File: src/rtl/dmem_arbiter_if.sv
// rtl/dmem_arbiter_if.sv - requester and data-memory signals of the two-port data memory arbiter
interface dmem_arbiter_if #(
  parameter int DATA_WIDTH = 8
);
  logic                  _req0;
  logic                  _write0;
  logic                  _lock0;
  logic [DATA_WIDTH-1:0] _address0;
  logic [DATA_WIDTH-1:0] _valueIn0;
  logic                  grant0;
  logic                  readValid0;
  logic [DATA_WIDTH-1:0] readValue0;

  logic                  _req1;
  logic                  _write1;
  logic                  _lock1;
  logic [DATA_WIDTH-1:0] _address1;
  logic [DATA_WIDTH-1:0] _valueIn1;
  logic                  grant1;
  logic                  readValid1;
  logic [DATA_WIDTH-1:0] readValue1;

  logic                  memRead;
  logic                  memWrite;
  logic [DATA_WIDTH-1:0] memAddress;
  logic [DATA_WIDTH-1:0] memValueIn;
  logic [DATA_WIDTH-1:0] _memValueOut;

  modport slave (
    input  _req0, _write0, _lock0, _address0, _valueIn0,
    input  _req1, _write1, _lock1, _address1, _valueIn1,
    input  _memValueOut,
    output grant0, readValid0, readValue0,
    output grant1, readValid1, readValue1,
    output memRead, memWrite, memAddress, memValueIn
  );

  modport master (
    output _req0, _write0, _lock0, _address0, _valueIn0,
    output _req1, _write1, _lock1, _address1, _valueIn1,
    output _memValueOut,
    input  grant0, readValid0, readValue0,
    input  grant1, readValid1, readValue1,
    input  memRead, memWrite, memAddress, memValueIn
  );
endinterface

File: src/rtl/dmem_arbiter.sv
// rtl/dmem_arbiter.sv - round-robin data memory arbiter with capped locked bursts
module dmem_arbiter #(
  parameter int DATA_WIDTH = 8,
  parameter int MAX_BURST  = 4
) (
  input  logic           _CLK,
  input  logic           _RESET,
  dmem_arbiter_if.slave  bus
);

  typedef enum logic [1:0] {IDLE, OWN0, OWN1} state_t;

  localparam logic [3:0] BURST_CAP = 4'(MAX_BURST);

  state_t                state;
  state_t                next_state;
  logic [3:0]            burst_count;
  logic [3:0]            next_count;
  logic                  last_grant;
  logic                  idle_g0;
  logic                  idle_g1;
  logic                  use_idle;
  logic                  arb_g0;
  logic                  arb_g1;
  logic                  g0;
  logic                  g1;
  logic                  rv0_q;
  logic                  rv1_q;
  logic [DATA_WIDTH-1:0] rvalue0_q;
  logic [DATA_WIDTH-1:0] rvalue1_q;

  // Plain round-robin pick: a lone requester wins, a tie goes to the port that did not win last
  always_comb begin
    idle_g0 = bus._req0 && (!bus._req1 || last_grant);
    idle_g1 = bus._req1 && (!bus._req0 || !last_grant);
  end

  // Next-state and grant decision; a locked owner keeps the memory until the cap lets the other port in
  always_comb begin
    arb_g0     = 1'b0;
    arb_g1     = 1'b0;
    next_state = IDLE;
    next_count = 4'd0;
    use_idle   = 1'b1;
    case (state)
      OWN0: begin
        if (bus._req0 && bus._lock0) begin
          use_idle = 1'b0;
          if ((burst_count < BURST_CAP) || !bus._req1) begin
            arb_g0     = 1'b1;
            next_state = OWN0;
            next_count = (burst_count == 4'hF) ? burst_count : burst_count + 4'd1;
          end else begin
            arb_g1     = 1'b1;
            next_state = bus._lock1 ? OWN1 : IDLE;
            next_count = bus._lock1 ? 4'd1 : 4'd0;
          end
        end
      end
      OWN1: begin
        if (bus._req1 && bus._lock1) begin
          use_idle = 1'b0;
          if ((burst_count < BURST_CAP) || !bus._req0) begin
            arb_g1     = 1'b1;
            next_state = OWN1;
            next_count = (burst_count == 4'hF) ? burst_count : burst_count + 4'd1;
          end else begin
            arb_g0     = 1'b1;
            next_state = bus._lock0 ? OWN0 : IDLE;
            next_count = bus._lock0 ? 4'd1 : 4'd0;
          end
        end
      end
      default: ;
    endcase
    if (use_idle) begin
      arb_g0 = idle_g0;
      arb_g1 = idle_g1;
      if (idle_g0 && bus._lock0) begin
        next_state = OWN0;
        next_count = 4'd1;
      end else if (idle_g1 && bus._lock1) begin
        next_state = OWN1;
        next_count = 4'd1;
      end
    end
  end

  // Grants are suppressed while reset is held so nothing reaches the memory
  always_comb begin
    g0 = arb_g0 && !_RESET;
    g1 = arb_g1 && !_RESET;
  end

  // Route the winner onto the memory lines; an idle bus is driven to zero
  always_comb begin
    bus.memRead    = 1'b0;
    bus.memWrite   = 1'b0;
    bus.memAddress = '0;
    bus.memValueIn = '0;
    if (g0) begin
      bus.memRead    = !bus._write0;
      bus.memWrite   = bus._write0;
      bus.memAddress = bus._address0;
      bus.memValueIn = bus._valueIn0;
    end else if (g1) begin
      bus.memRead    = !bus._write1;
      bus.memWrite   = bus._write1;
      bus.memAddress = bus._address1;
      bus.memValueIn = bus._valueIn1;
    end
  end

  // Arbitration state: ownership, burst length and the round-robin pointer
  always_ff @(posedge _CLK) begin
    if (_RESET) begin
      state       <= IDLE;
      burst_count <= 4'd0;
      last_grant  <= 1'b1;
    end else begin
      state       <= next_state;
      burst_count <= next_count;
      if (g0) begin
        last_grant <= 1'b0;
      end else if (g1) begin
        last_grant <= 1'b1;
      end
    end
  end

  // Capture read data at the end of the grant cycle and pulse the matching valid for one cycle
  always_ff @(posedge _CLK) begin
    if (_RESET) begin
      rv0_q     <= 1'b0;
      rv1_q     <= 1'b0;
      rvalue0_q <= '0;
      rvalue1_q <= '0;
    end else begin
      rv0_q <= g0 && !bus._write0;
      rv1_q <= g1 && !bus._write1;
      if (g0 && !bus._write0) begin
        rvalue0_q <= bus._memValueOut;
      end
      if (g1 && !bus._write1) begin
        rvalue1_q <= bus._memValueOut;
      end
    end
  end

  // A reset arriving while a response is in flight drops that response immediately
  always_comb begin
    bus.grant0     = g0;
    bus.grant1     = g1;
    bus.readValid0 = rv0_q && !_RESET;
    bus.readValid1 = rv1_q && !_RESET;
    bus.readValue0 = rvalue0_q;
    bus.readValue1 = rvalue1_q;
  end

endmodule

File: src/flat_wrapper.sv
// flat-port wrapper written by rule: the top's interface ports become plain ports
module dmem_arbiter_flat 
#(
  parameter int DATA_WIDTH = 8,
  parameter int MAX_BURST  = 4
)
  (_CLK, _RESET, bus__req0, bus__write0, bus__lock0, bus__address0, bus__valueIn0, bus__req1, bus__write1, bus__lock1, bus__address1, bus__valueIn1, bus__memValueOut, bus_grant0, bus_readValid0, bus_readValue0, bus_grant1, bus_readValid1, bus_readValue1, bus_memRead, bus_memWrite, bus_memAddress, bus_memValueIn);
  dmem_arbiter_if #(.DATA_WIDTH(DATA_WIDTH)) bus_i ();
  input  logic _CLK;
  input  logic _RESET;
  input wire logic [$bits(bus_i._req0)-1:0] bus__req0;
  input wire logic [$bits(bus_i._write0)-1:0] bus__write0;
  input wire logic [$bits(bus_i._lock0)-1:0] bus__lock0;
  input wire logic [$bits(bus_i._address0)-1:0] bus__address0;
  input wire logic [$bits(bus_i._valueIn0)-1:0] bus__valueIn0;
  input wire logic [$bits(bus_i._req1)-1:0] bus__req1;
  input wire logic [$bits(bus_i._write1)-1:0] bus__write1;
  input wire logic [$bits(bus_i._lock1)-1:0] bus__lock1;
  input wire logic [$bits(bus_i._address1)-1:0] bus__address1;
  input wire logic [$bits(bus_i._valueIn1)-1:0] bus__valueIn1;
  input wire logic [$bits(bus_i._memValueOut)-1:0] bus__memValueOut;
  output wire logic [$bits(bus_i.grant0)-1:0] bus_grant0;
  output wire logic [$bits(bus_i.readValid0)-1:0] bus_readValid0;
  output wire logic [$bits(bus_i.readValue0)-1:0] bus_readValue0;
  output wire logic [$bits(bus_i.grant1)-1:0] bus_grant1;
  output wire logic [$bits(bus_i.readValid1)-1:0] bus_readValid1;
  output wire logic [$bits(bus_i.readValue1)-1:0] bus_readValue1;
  output wire logic [$bits(bus_i.memRead)-1:0] bus_memRead;
  output wire logic [$bits(bus_i.memWrite)-1:0] bus_memWrite;
  output wire logic [$bits(bus_i.memAddress)-1:0] bus_memAddress;
  output wire logic [$bits(bus_i.memValueIn)-1:0] bus_memValueIn;
  assign bus_i._req0 = bus__req0;
  assign bus_i._write0 = bus__write0;
  assign bus_i._lock0 = bus__lock0;
  assign bus_i._address0 = bus__address0;
  assign bus_i._valueIn0 = bus__valueIn0;
  assign bus_i._req1 = bus__req1;
  assign bus_i._write1 = bus__write1;
  assign bus_i._lock1 = bus__lock1;
  assign bus_i._address1 = bus__address1;
  assign bus_i._valueIn1 = bus__valueIn1;
  assign bus_i._memValueOut = bus__memValueOut;
  assign bus_grant0 = bus_i.grant0;
  assign bus_readValid0 = bus_i.readValid0;
  assign bus_readValue0 = bus_i.readValue0;
  assign bus_grant1 = bus_i.grant1;
  assign bus_readValid1 = bus_i.readValid1;
  assign bus_readValue1 = bus_i.readValue1;
  assign bus_memRead = bus_i.memRead;
  assign bus_memWrite = bus_i.memWrite;
  assign bus_memAddress = bus_i.memAddress;
  assign bus_memValueIn = bus_i.memValueIn;
  dmem_arbiter #(.DATA_WIDTH(DATA_WIDTH), .MAX_BURST(MAX_BURST)) u_core (._CLK(_CLK), ._RESET(_RESET), .bus(bus_i));
endmodule
File: config.mk
export PLATFORM = asap7
export DESIGN_NAME = dmem_arbiter_flat
export DESIGN_NICKNAME = d
export VERILOG_FILES = /design/src/rtl/dmem_arbiter_if.sv /design/src/rtl/dmem_arbiter.sv /design/src/flat_wrapper.sv
export SDC_FILE = /design/constraint.sdc
export NUM_CORES = 1
export LEC_CHECK = 0
export CAP_MARGIN = 20
export CORE_MARGIN = 1
export CORE_UTILIZATION = 40
export CORNER = WC
export DETAILED_ROUTE_END_ITERATION = 7
export DONT_BUFFER_PORTS = 1
export PLACE_DENSITY = 0.68
export SYNTH_ARGS = -nofsm -noshare
export SYNTH_HDL_FRONTEND = slang
export SYNTH_SLANG_ARGS = --single-unit
File: constraint.sdc
# times in ps, capacitances in fF
create_clock -name _CLK -period 603 [get_ports _CLK]
set_clock_uncertainty 20 [all_clocks]
set_input_delay 30.15 -clock _CLK [delete_from_list [all_inputs] [get_ports _CLK]]
set_output_delay 30.15 -clock _CLK [all_outputs]
set_load 5 [all_outputs]
# After elaboration in Yosys (flattened, before gate mapping)
# Cells that the tools add are included.
[word_totals]
ff_bits = 25
input_bits = 48
word_cells = 81
[op_classes]
n_addsub = 1
order_cmp = 1
n_eq_ne = 3
n_mux = 46
n_reduce_logical = 23
[ops]
columns = ["cell", "n"]
rows = [
  ["two-way mux 4 bit", 8],
  ["two-way mux 8 bit", 4],
  ["two-way mux 1 bit", 21],
  ["two-way mux 2 bit", 8],
  ["logical AND 1 bit", 12],
  ["case mux 4 bit (2 select lines)", 1],
  ["logical NOT 1 bit", 6],
  ["case mux 1 bit (2 select lines)", 3],
  ["adder 4 x 1 -> 4 bit (second input constant)", 1],
  ["equality test 4 bit (second input constant)", 1],
  ["logical OR 1 bit", 4],
  ["< comparator 4 x 3 -> 1 bit (second input constant)", 1],
  ["case mux 2 bit (2 select lines)", 1],
  ["equality test 2 x 1 -> 1 bit (second input constant)", 1],
  ["equality test 2 bit (second input constant)", 1],
  ["nonzero test 2 bit", 1],
]

# Depth between registers and ports, before layout
# Gate-level depths: netlist of the first run.
[logic_depth]
word_depth = 9
mapped_depth = 9
ltp_nobuf = 6

# Worst setup path after synthesis of the first run
# No wires, ideal clock.
[synth_timing]
path_type = "register to output"
from = "reg u_core.burst_count[3]"
to = "out bus_memValueIn[0]"
t_arrival_ps = 415.4
path_slack_ps = 137.4
stages_incl_launch_ff = 8
n_path_buf = 2
path_cell_list = "DFFHQNx1 > NAND2x1 > AND5x1 > AOI21x1 > NAND2x1 > BUFx2 > AO32x1 > BUFx3"
[synth_between]
elab_chain_cells = 9
elab_cells_between_ends = 19
[synth_rtl]
columns = ["item", "line", "rtl"]
rows = [
  ["start, declared", "dmem_arbiter.sv:17", "logic [3:0] burst_count;"],
  ["start signal, assigned", "dmem_arbiter.sv:122", "burst_count <= next_count;"],
  ["< comparator 4 x 3 -> 1 bit (*)", "dmem_arbiter.sv:49, dmem_arbiter.sv:63", ""],
  ["logical OR 1 bit (on tied branches)", "dmem_arbiter.sv:63, dmem_arbiter.sv:49", ""],
  ["two-way mux 1 bit (on tied branches)", "dmem_arbiter.sv:63, dmem_arbiter.sv:49", ""],
  ["two-way mux 1 bit (on tied branches)", "dmem_arbiter.sv:61, dmem_arbiter.sv:47", ""],
  ["case mux 1 bit (2 select lines)", "dmem_arbiter.sv:45", "case (state)"],
  ["two-way mux 1 bit", "dmem_arbiter.sv:76", "if (use_idle) begin"],
  ["logical AND 1 bit", "dmem_arbiter.sv:92", "g1 = arb_g1 && !_RESET;"],
  ["two-way mux 8 bit", "dmem_arbiter.sv:106", "end else if (g1) begin"],
  ["two-way mux 8 bit (*)", "dmem_arbiter.sv:101", "if (g0) begin"],
  ["end, declared", "flat_wrapper.sv:31", "output wire logic [$bits(bus_i.memValueIn)-1:0] bus_memValueIn;"],
]
# Mark *: on every way between the ends. The rest lies on a longest branch, timed or not.

# Final worst setup path of the first run
[layout_timing]
from = "reg u_core.burst_count[3]"
to = "out bus_memRead"
[layout_between]
elab_chain_cells = 9
elab_cells_between_ends = 19
[layout_rtl]
columns = ["item", "line", "rtl"]
rows = [
  ["< comparator 4 x 3 -> 1 bit (*)", "dmem_arbiter.sv:49, dmem_arbiter.sv:63", ""],
  ["logical OR 1 bit (on tied branches)", "dmem_arbiter.sv:63, dmem_arbiter.sv:49", ""],
  ["two-way mux 1 bit (on tied branches)", "dmem_arbiter.sv:63, dmem_arbiter.sv:49", ""],
  ["two-way mux 1 bit (on tied branches)", "dmem_arbiter.sv:61, dmem_arbiter.sv:47", ""],
  ["case mux 1 bit (2 select lines)", "dmem_arbiter.sv:45", ""],
  ["two-way mux 1 bit", "dmem_arbiter.sv:76", ""],
  ["logical AND 1 bit", "dmem_arbiter.sv:92", ""],
  ["two-way mux 1 bit", "dmem_arbiter.sv:106", ""],
  ["two-way mux 1 bit (*)", "dmem_arbiter.sv:101", ""],
  ["end, declared", "flat_wrapper.sv:28", "output wire logic [$bits(bus_i.memRead)-1:0] bus_memRead;"],
]
# Marks and branches as above.

==> impl_metrics.toml, run 1 <==
[grt]
grt_pass1_wl_um = 734
grt_pass1_vias = 1692
grt_max_degree = 21
grt_overflow = 0
grt_util_all_layers = 0.0643

[yosys]
yosysWarnings = 1
synth_top_flop_cell = "DFFHQNx1"
synth.top_cell.area_share = 0.314
synthesis.instances = 188
synth_common_cells = "INVx1 (27), DFFHQNx1 (25), NOR2x1 (20), AO32x1 (18), BUFx3 (17)"
netlist_top_cells_area = "DFFHQNx1 (31%), AO32x1 (9.1%), NOR2x1 (7.5%)"
synth.most_common_cell = "INVx1"
avgSynthCellArea_um2 = 0.123
synthArstFlopShare = 0
ys_ff_latch = 25
syn_area_um2 = 23.2
syn_nets = 236
ys_types = 27
synth_seq_area_share = 0.314
synth_top_cell_by_area = "DFFHQNx1"

[cells_and_area]
finalNonFillerCells = 258
multi_input_area_um2 = 11.6
stdcell_area_um2 = 25.5
regArea_um2 = 7.29
drive_gt1_frac = 0.338
nFillCells = 278
nets = 253
syn2layout_area_growth_pct = 9.81
n_antenna_cell = 0

[worst_setup_path]
path_buf_inv = 2
worstSetupEndpointType = "primary output"
cp_slowest_cell = "DFFHQNx1"
worstSetupPathType = "flip-flop to primary output"
cp_common_cell = "NAND2x1"
max_stage_delay_ps = 116
crit_chain = "NAND2x1 -> NAND2x1 -> AO32x1 -> BUFx2 -> OAI21x1 -> INVx2 -> AO21x1"
start_kind = "flip-flop"
required_ps = 553
critical-path-top-delay-family = "compound AO/OA/AOI/OAI gates"
critPathMaxFanout = 9
crit_arrival_ps = 526

[die]
ios = 86
core_um2 = 55.1
fp.dieArea_um2 = 92.4
rows = 27
start_util = 0.421
die_x_um = 9.61
die_h_um = 9.61

[sta]
fmax_mhz = 1740
setup_violations = 0
tightest_slew_ps = 152
fin_crit_ps = 576
setup_tns_ps = 0
rsz0062_at_grt = "no"
finalWorstSetupSlack_ps = 27.2
max_slew_margin = 0.527
slew_violations = 0
hold_viol_final = 0
period_share = 0.955

[clock_network]
clk_latency_ps = 75
clockBufferDepth = 2
numCtsBuffers = 3
cts_root_buf = "BUFx2"
path_clk_slew_ps = 72
cts_tree = "built"
cts_htree_levels = 1
clkSinkCount = 25

[status]
status = "completed"

[detailed_routing]
drt_wl_total_um = 484
drc_errors = 0
drt-initial-drc-count = 55
post_drt_wl_per_cell_um = 1.88
dr.pass1.iters = 4
vias = 1707
ant_nets = 0
viasPerCell = 6.62

[pwr]
pwr_density_cell_nw_per_um2 = 3830
cellLeakagePower_nw = 295
ir_drop_v = 0.00103

[place]
place_area_um2 = 21.9
place_ws_ps = 112
place.gp.congestion = 0.518
place_inst = 215
hpwlAfterDp_um = 359
portBuffers = 0

[worst_hold_path]
min_path_type = "primary input to flip-flop"

[job]
drv_cap = 0
## cell usage in the layout, fill, tap and decap left out, drive strengths merged
master   n
OA31     1
BUF     47
NOR2    20
AOI21    4
AND5     1
OR2      1
AND3     2
AO32    18
NOR3     2
DFFHQN  25
OAI21    2
INV     28
XOR2     1
OA21     3
OR3      3
OAI22    1
AND4     3
AND2     4
AO21    12
NAND2    8
AOI221   8
OA211   10
## per-layer routing
metal	GRT usage	wire length [µm]	vias up
M4	0.0511	83	25
M1	-	-	675
M7	0	0	-
M3	0.115	198	145
M2	0.123	174	862
M6	0	0	0
M5	0.0286	27	0
## worst min-delay path: cells and delay by family
| kind | cells | cell delay, ps |
|---|---|---|
| buffers and inverters | 1 | 25 |
| AO/OA/AOI/OAI | 2 | 81 |
## cells by family (layout without fill, tap and decap cells)
logic type | count (synthesis) | after routing | synth area share
AOI/OAI and AO/OA | 59 | 59 | 0.316
buffers and inverters | 59 | 75 | 0.187
xor gates and xnor gates | 1 | 1 | 0.00692
DFF | 25 | 25 | 0.314
and+or+nand+nor | 44 | 44 | 0.175
## flip-flops by register name (all words and copies together), names as in the netlist
signal and count:
u_core.rv0_q 1, u_core.rv1_q 1, u_core.last_grant 1, u_core.state 2
u_core.burst_count 4, u_core.bus.readValue0 8, u_core.bus.readValue1 8
## stage by stage
step	util	power, mW	hold WS (ps)
2_1_floorplan	-	0.0689	21.1
3_3_place_gp	0.398	0.0648	11.9
3_5_place_dp	0.398	0.0649	11.9
4_1_cts	0.458	0.0981	1.28
5_1_grt	0.462	0.100	1.13
6_report	0.462	0.0976	7.37
## report_power, final
part	internal (mW)	switching [mW]	leakage (nW)	total [mW]
sequential	0.0415	0.00164	67.0	0.0432
combinational	0.00841	0.0163	215	0.0249
clock	0.0171	0.0123	12.7	0.0294
total	0.0670	0.0303	295	0.0976
## layout make-up
| cell class | instances | share of cell area |
|---|---|---|
| clock buffers | 4 | 0.0258 |
| inverters | 28 | 0.0487 |
| multi-input cells | 104 | 0.454 |
| flip-flops and latches | 25 | 0.286 |
| well taps | 54 | 0.0619 |
| repair buffers | 43 | 0.123 |
## final timing paths
| path | startpoint | endpoint | slack (ps) | cells after the start |
|---|---|---|---|---|
| max | u_core.burst_count[3] | bus_memRead | 27 | 7 |
| min | bus__memValueOut[4] | u_core.bus.readValue0[4] | 7 | 3 |
| max reg2reg | u_core.burst_count[3] | u_core.bus.readValue1[5] | 73 | 7 |
| min reg2reg | u_core.bus.readValue0[4] | u_core.bus.readValue0[4] | 88 | 2 |
## what timing repair did
| action | 4_1_cts | 5_1_grt |
|---|---|---|
| endpoints found under the hold margin | 23 | 3 |
| setup endpoints to repair | 0 | 5 |
| hold buffers | 36 | 3 |
| setup buffers | 0 | 0 |
| resized for setup | 0 | 1 |
No activity file was read; power rests on OpenSTA's default activity.
==> run 2, diff against run 1 <==
clock period = 680 ps   (was 603 ps; I/O delays follow)
==> run 2 against run 1 <==
Cell area shrank 1.8%. Combinational power shrank 14%. Critical endpoint is now bus_memValueIn[1]. Worst hold slack gained 0.11 ps. Cell count shrank 2.3%. Critical path type unchanged. Routed wire length shrank 1.0%. Worst setup slack gained 16 ps.
==> impl_metrics.toml, run 2 (synthesis results as in run 1) <==
[clock_network]
hold_buffers = 36
clockBufferDepth = 2
cts_setup_buffers = 0
path_clk_slew_ps = 73
cts_resized = 0
cts_tree = "built"
cts_root_buf = "BUFx2"
cts_htree_levels = 1
numCtsBuffers = 3
clkSinkCount = 25
clk_latency_ps = 78

[grt]
grt_pass1_vias = 1645
grt_pass1_wl_um = 733
grt_max_degree = 21
grt_overflow = 0
grt_util_all_layers = 0.0643

[sta]
period_share = 0.936
fin_crit_ps = 637
max_slew_margin = 0.456
setup_tns_ps = 0
tightest_slew_ps = 174
setup_violations = 0
hold_viol_final = 0
rsz0062_at_grt = "no"
fmax_mhz = 1570
slew_violations = 0

[cells_and_area]
final_common_cell = "BUFx2"
final_cell_mix = "BUFx2 (40), INVx1 (27), DFFHQNx1 (25)"
drive_gt1_frac = 0.313
n_antenna_cell = 0
syn2layout_area_growth_pct = 7.86
nets = 247

[detailed_routing]
post_drt_wl_per_cell_um = 1.90
viasPerCell = 6.60
drt-initial-drc-count = 36
drt_wl_total_um = 479
dr.pass1.iters = 3
vias = 1663
ant_nets = 0
drc_errors = 0

[die]
rows = 27
die_x_um = 9.61
ios = 86
start_util = 0.421
fp.dieArea_um2 = 92.4
die_h_um = 9.61
core_um2 = 55.1

[worst_setup_path]
path_buf_inv = 1
critPathMaxFanout = 20
start_kind = "flip-flop"
crit_chain = "INVx1 -> AND4x1 -> AO32x1 -> OA21x2 -> AO32x1"
cp_slowest_cell = "DFFHQNx1"
worstSetupEndpointType = "primary output"
crit_arrival_ps = 583
critical-path-top-delay-family = "compound AO/OA/AOI/OAI gates"
worstSetupPathType = "flip-flop to primary output"
required_ps = 626
cp_common_cell = "AO32x1"
max_stage_delay_ps = 107

[pwr]
pwr_density_cell_nw_per_um2 = 3430
cellLeakagePower_nw = 287
power_mw = 0.0859
ir_drop_v = 0.000908

[job]
drv_cap = 0

[place]
portBuffers = 0
hpwlAfterDp_um = 357
place.gp.congestion = 0.511

[status]
status = "completed"

[worst_hold_path]
min_path_type = "primary input to flip-flop"
run 2: cell types whose count changed in the layout (fill, tap and decap cells not counted):
cell / delta
AND4x1: +1
BUFx2: -6
AND4x2: -1
run 2: through the flow:
step                      utilization  hold slack [ps]  area [µm²]  std cells  worst slack, ps
after floorplan                     -             24.9        23.2        188              211
after global placement          0.394             15.9        21.7        212              141
after detailed placement        0.394             16.1        21.7        212              140
after CTS                       0.454             7.06        25.0        252             43.3
after global routing            0.454             2.22        25.0        252             24.5
final                           0.454             7.48        25.0        252             43.3
run 2: metal layers:
layer,wire length [µm],vias up,GRT usage
M2,164,846,0.121
M7,0,-,0
M1,-,663,-
M5,32,0,0.0324
M3,196,128,0.115
M6,0,0,0
M4,85,26,0.0511
run 2: layout make-up:
class	instances	area, µm²
tap	54	1.57
timing repair buffer	37	2.70
sequential	25	7.29
multi-input combinational	104	11.5
clock buffer	4	0.656
inverter	28	1.24
fill	289	30.1
run 2: where the power goes:
part / switching, mW / internal, mW / leakage [nW] / total (mW)
logic: 0.0142 / 0.00712 / 207 / 0.0215
registers: 0.00143 / 0.0368 / 67.0 / 0.0383
clock network: 0.0109 / 0.0151 / 12.7 / 0.0260
total: 0.0265 / 0.0591 / 287 / 0.0859
run 2: final timing paths:
check / slack (ps) / to / start / cells past startpoint
max: 43 / bus_memValueIn[1] / u_core.state[1] / 5
min: 7 / u_core.bus.readValue0[3] / bus__memValueOut[3] / 3
max reg2reg: 148 / u_core.bus.readValue1[5] / u_core.burst_count[3] / 7
min reg2reg: 88 / u_core.bus.readValue0[7] / u_core.bus.readValue0[7] / 2
run 2: tightest hold or removal path: stages:
cell,delay [ps]
BUFx2,25
OA211x2,52
AO21x1,28
==> run 3, diff against run 2 <==
PLACE_DENSITY = 0.7   (was 0.68)
clock period = 569 ps   (was 680 ps; I/O delays follow)
==> run 3 against run 2 <==
Combinational power is 27% higher. Via count increased by 2.9%. Count of clock-buffer cells in the layout unchanged. Largest power group unchanged. Highest routed layer unchanged.
==> impl_metrics.toml, run 3 (synthesis results as in run 1) <==
[detailed_routing]
vias = 1711
drt-initial-drc-count = 12
ant_nets = 0
drt_wl_total_um = 487
dr.pass1.iters = 3
viasPerCell = 6.66
dr_wl_m3_um = 202
routed-wl-m4_um = 82
drt-m2-wl_um = 172
post_drt_wl_per_cell_um = 1.89
drc_errors = 0

[place]
hpwlAfterDp_um = 367
portBuffers = 0
place.gp.congestion = 0.507
place_ws_ps = 82.3

[pwr]
ir_drop_v = 0.00114
power_mw = 0.0952
pwr_density_cell_nw_per_um2 = 3740
cellLeakagePower_nw = 302

[die]
core_um2 = 55.1
fp.dieArea_um2 = 92.4
die_x_um = 9.61
die_h_um = 9.61
start_util = 0.421
rows = 27
ios = 86

[sta]
hold_viol_final = 0
fin_crit_ps = 544
whs_ps = 6.92
fmax_mhz = 1840
slew_violations = 0
tightest_slew_ps = 183
finalWorstSetupSlack_ps = 24.7
max_slew_margin = 0.427
setup_violations = 0
rsz0062_at_grt = "no"
period_share = 0.957
setup_tns_ps = 0

[clock_network]
cts_tree = "built"
cts_root_buf = "BUFx2"
path_clk_slew_ps = 67
clkSinkCount = 25
cts_setup_buffers = 0
numCtsBuffers = 3
cts_htree_levels = 1
clockBufferDepth = 2
clk_latency_ps = 73

[grt]
grt_overflow = 0
grt_max_degree = 21
grt_util_all_layers = 0.0643
grt_pass1_wl_um = 744
grt_pass1_vias = 1681

[worst_setup_path]
required_ps = 521
critical-path-top-delay-family = "compound AO/OA/AOI/OAI gates"
cp_slowest_cell = "DFFHQNx1"
crit_arrival_ps = 496
path_buf_inv = 0
max_stage_delay_ps = 114
start_kind = "flip-flop"
cp_common_cell = "AOI21x1"
cp_num_cells = 5
worstSetupPathType = "flip-flop to primary output"
crit_chain = "NAND2x1 -> AND5x1 -> AOI21x1 -> AOI21x1 -> AO21x2"
critPathMaxFanout = 4
worstSetupEndpointType = "primary output"
reg2reg_depth = 7

[cells_and_area]
final_cell_mix = "BUFx2 (45), INVx1 (27), DFFHQNx1 (25)"
multi_input_area_um2 = 11.9
fin_util = 0.462
syn2layout_area_growth_pct = 9.88
regArea_um2 = 7.29
n_antenna_cell = 0
nets = 252
final_common_cell = "BUFx2"
drive_gt1_frac = 0.429
nFillCells = 274

[worst_hold_path]
min_path_type = "primary input to flip-flop"
holdPathStages = 3

[status]
status = "completed"

[job]
drv_cap = 0
## run 3: final timing paths
path / from / to / slack (ps)
max: u_core.burst_count[3] / bus_memRead / 25
max reg2reg: u_core.burst_count[3] / u_core.bus.readValue1[0] / 75
min reg2reg: u_core.bus.readValue0[1] / u_core.bus.readValue0[1] / 88
min: bus__memValueOut[6] / u_core.bus.readValue0[6] / 7
## run 3: where the power goes
group | internal (mW) | switching, mW
clock network | 0.0101 | 0.0122
logic | 0.00962 | 0.0173
registers | 0.0440 | 0.00171
## run 3: tightest hold or removal path: cells and delay by family
family	cells	cell delay (ps)
AO/OA/AOI/OAI	2	80
buffers and inverters	1	25
## run 3: cell type report
type / count / area share
Clock buffer: 4 / 0.0166
Inverter: 28 / 0.0487
Multi-Input combinational cell: 104 / 0.467
Sequential cell: 25 / 0.286
Tap cell: 54 / 0.0618
Timing Repair Buffer: 42 / 0.120
## run 3: through the flow
step / instances / instance area [µm²]
4_1_cts: 257 / 25.2
5_1_grt: 257 / 25.5
6_report: 257 / 25.5
3_3_place_gp: 216 / 22.0
3_5_place_dp: 216 / 22.0
2_1_floorplan: 188 / 23.2
## run 3: metal layers
layer / GRT usage / vias to the layer above / share of wire
M1: - / 673 / -
M2: 0.123 / 886 / 0.35
M3: 0.120 / 127 / 0.41
M4: 0.0461 / 25 / 0.17
M5: 0.0281 / 0 / 0.060
M6: 0 / 0 / 0
M7: 0 / - / 0
## run 3: timing repair
item                                    4_1_cts  5_1_grt
gates resized for setup                       1       19
endpoints found under the setup margin       17       18
endpoints found under the hold margin        24        0
hold buffers                                 37        0
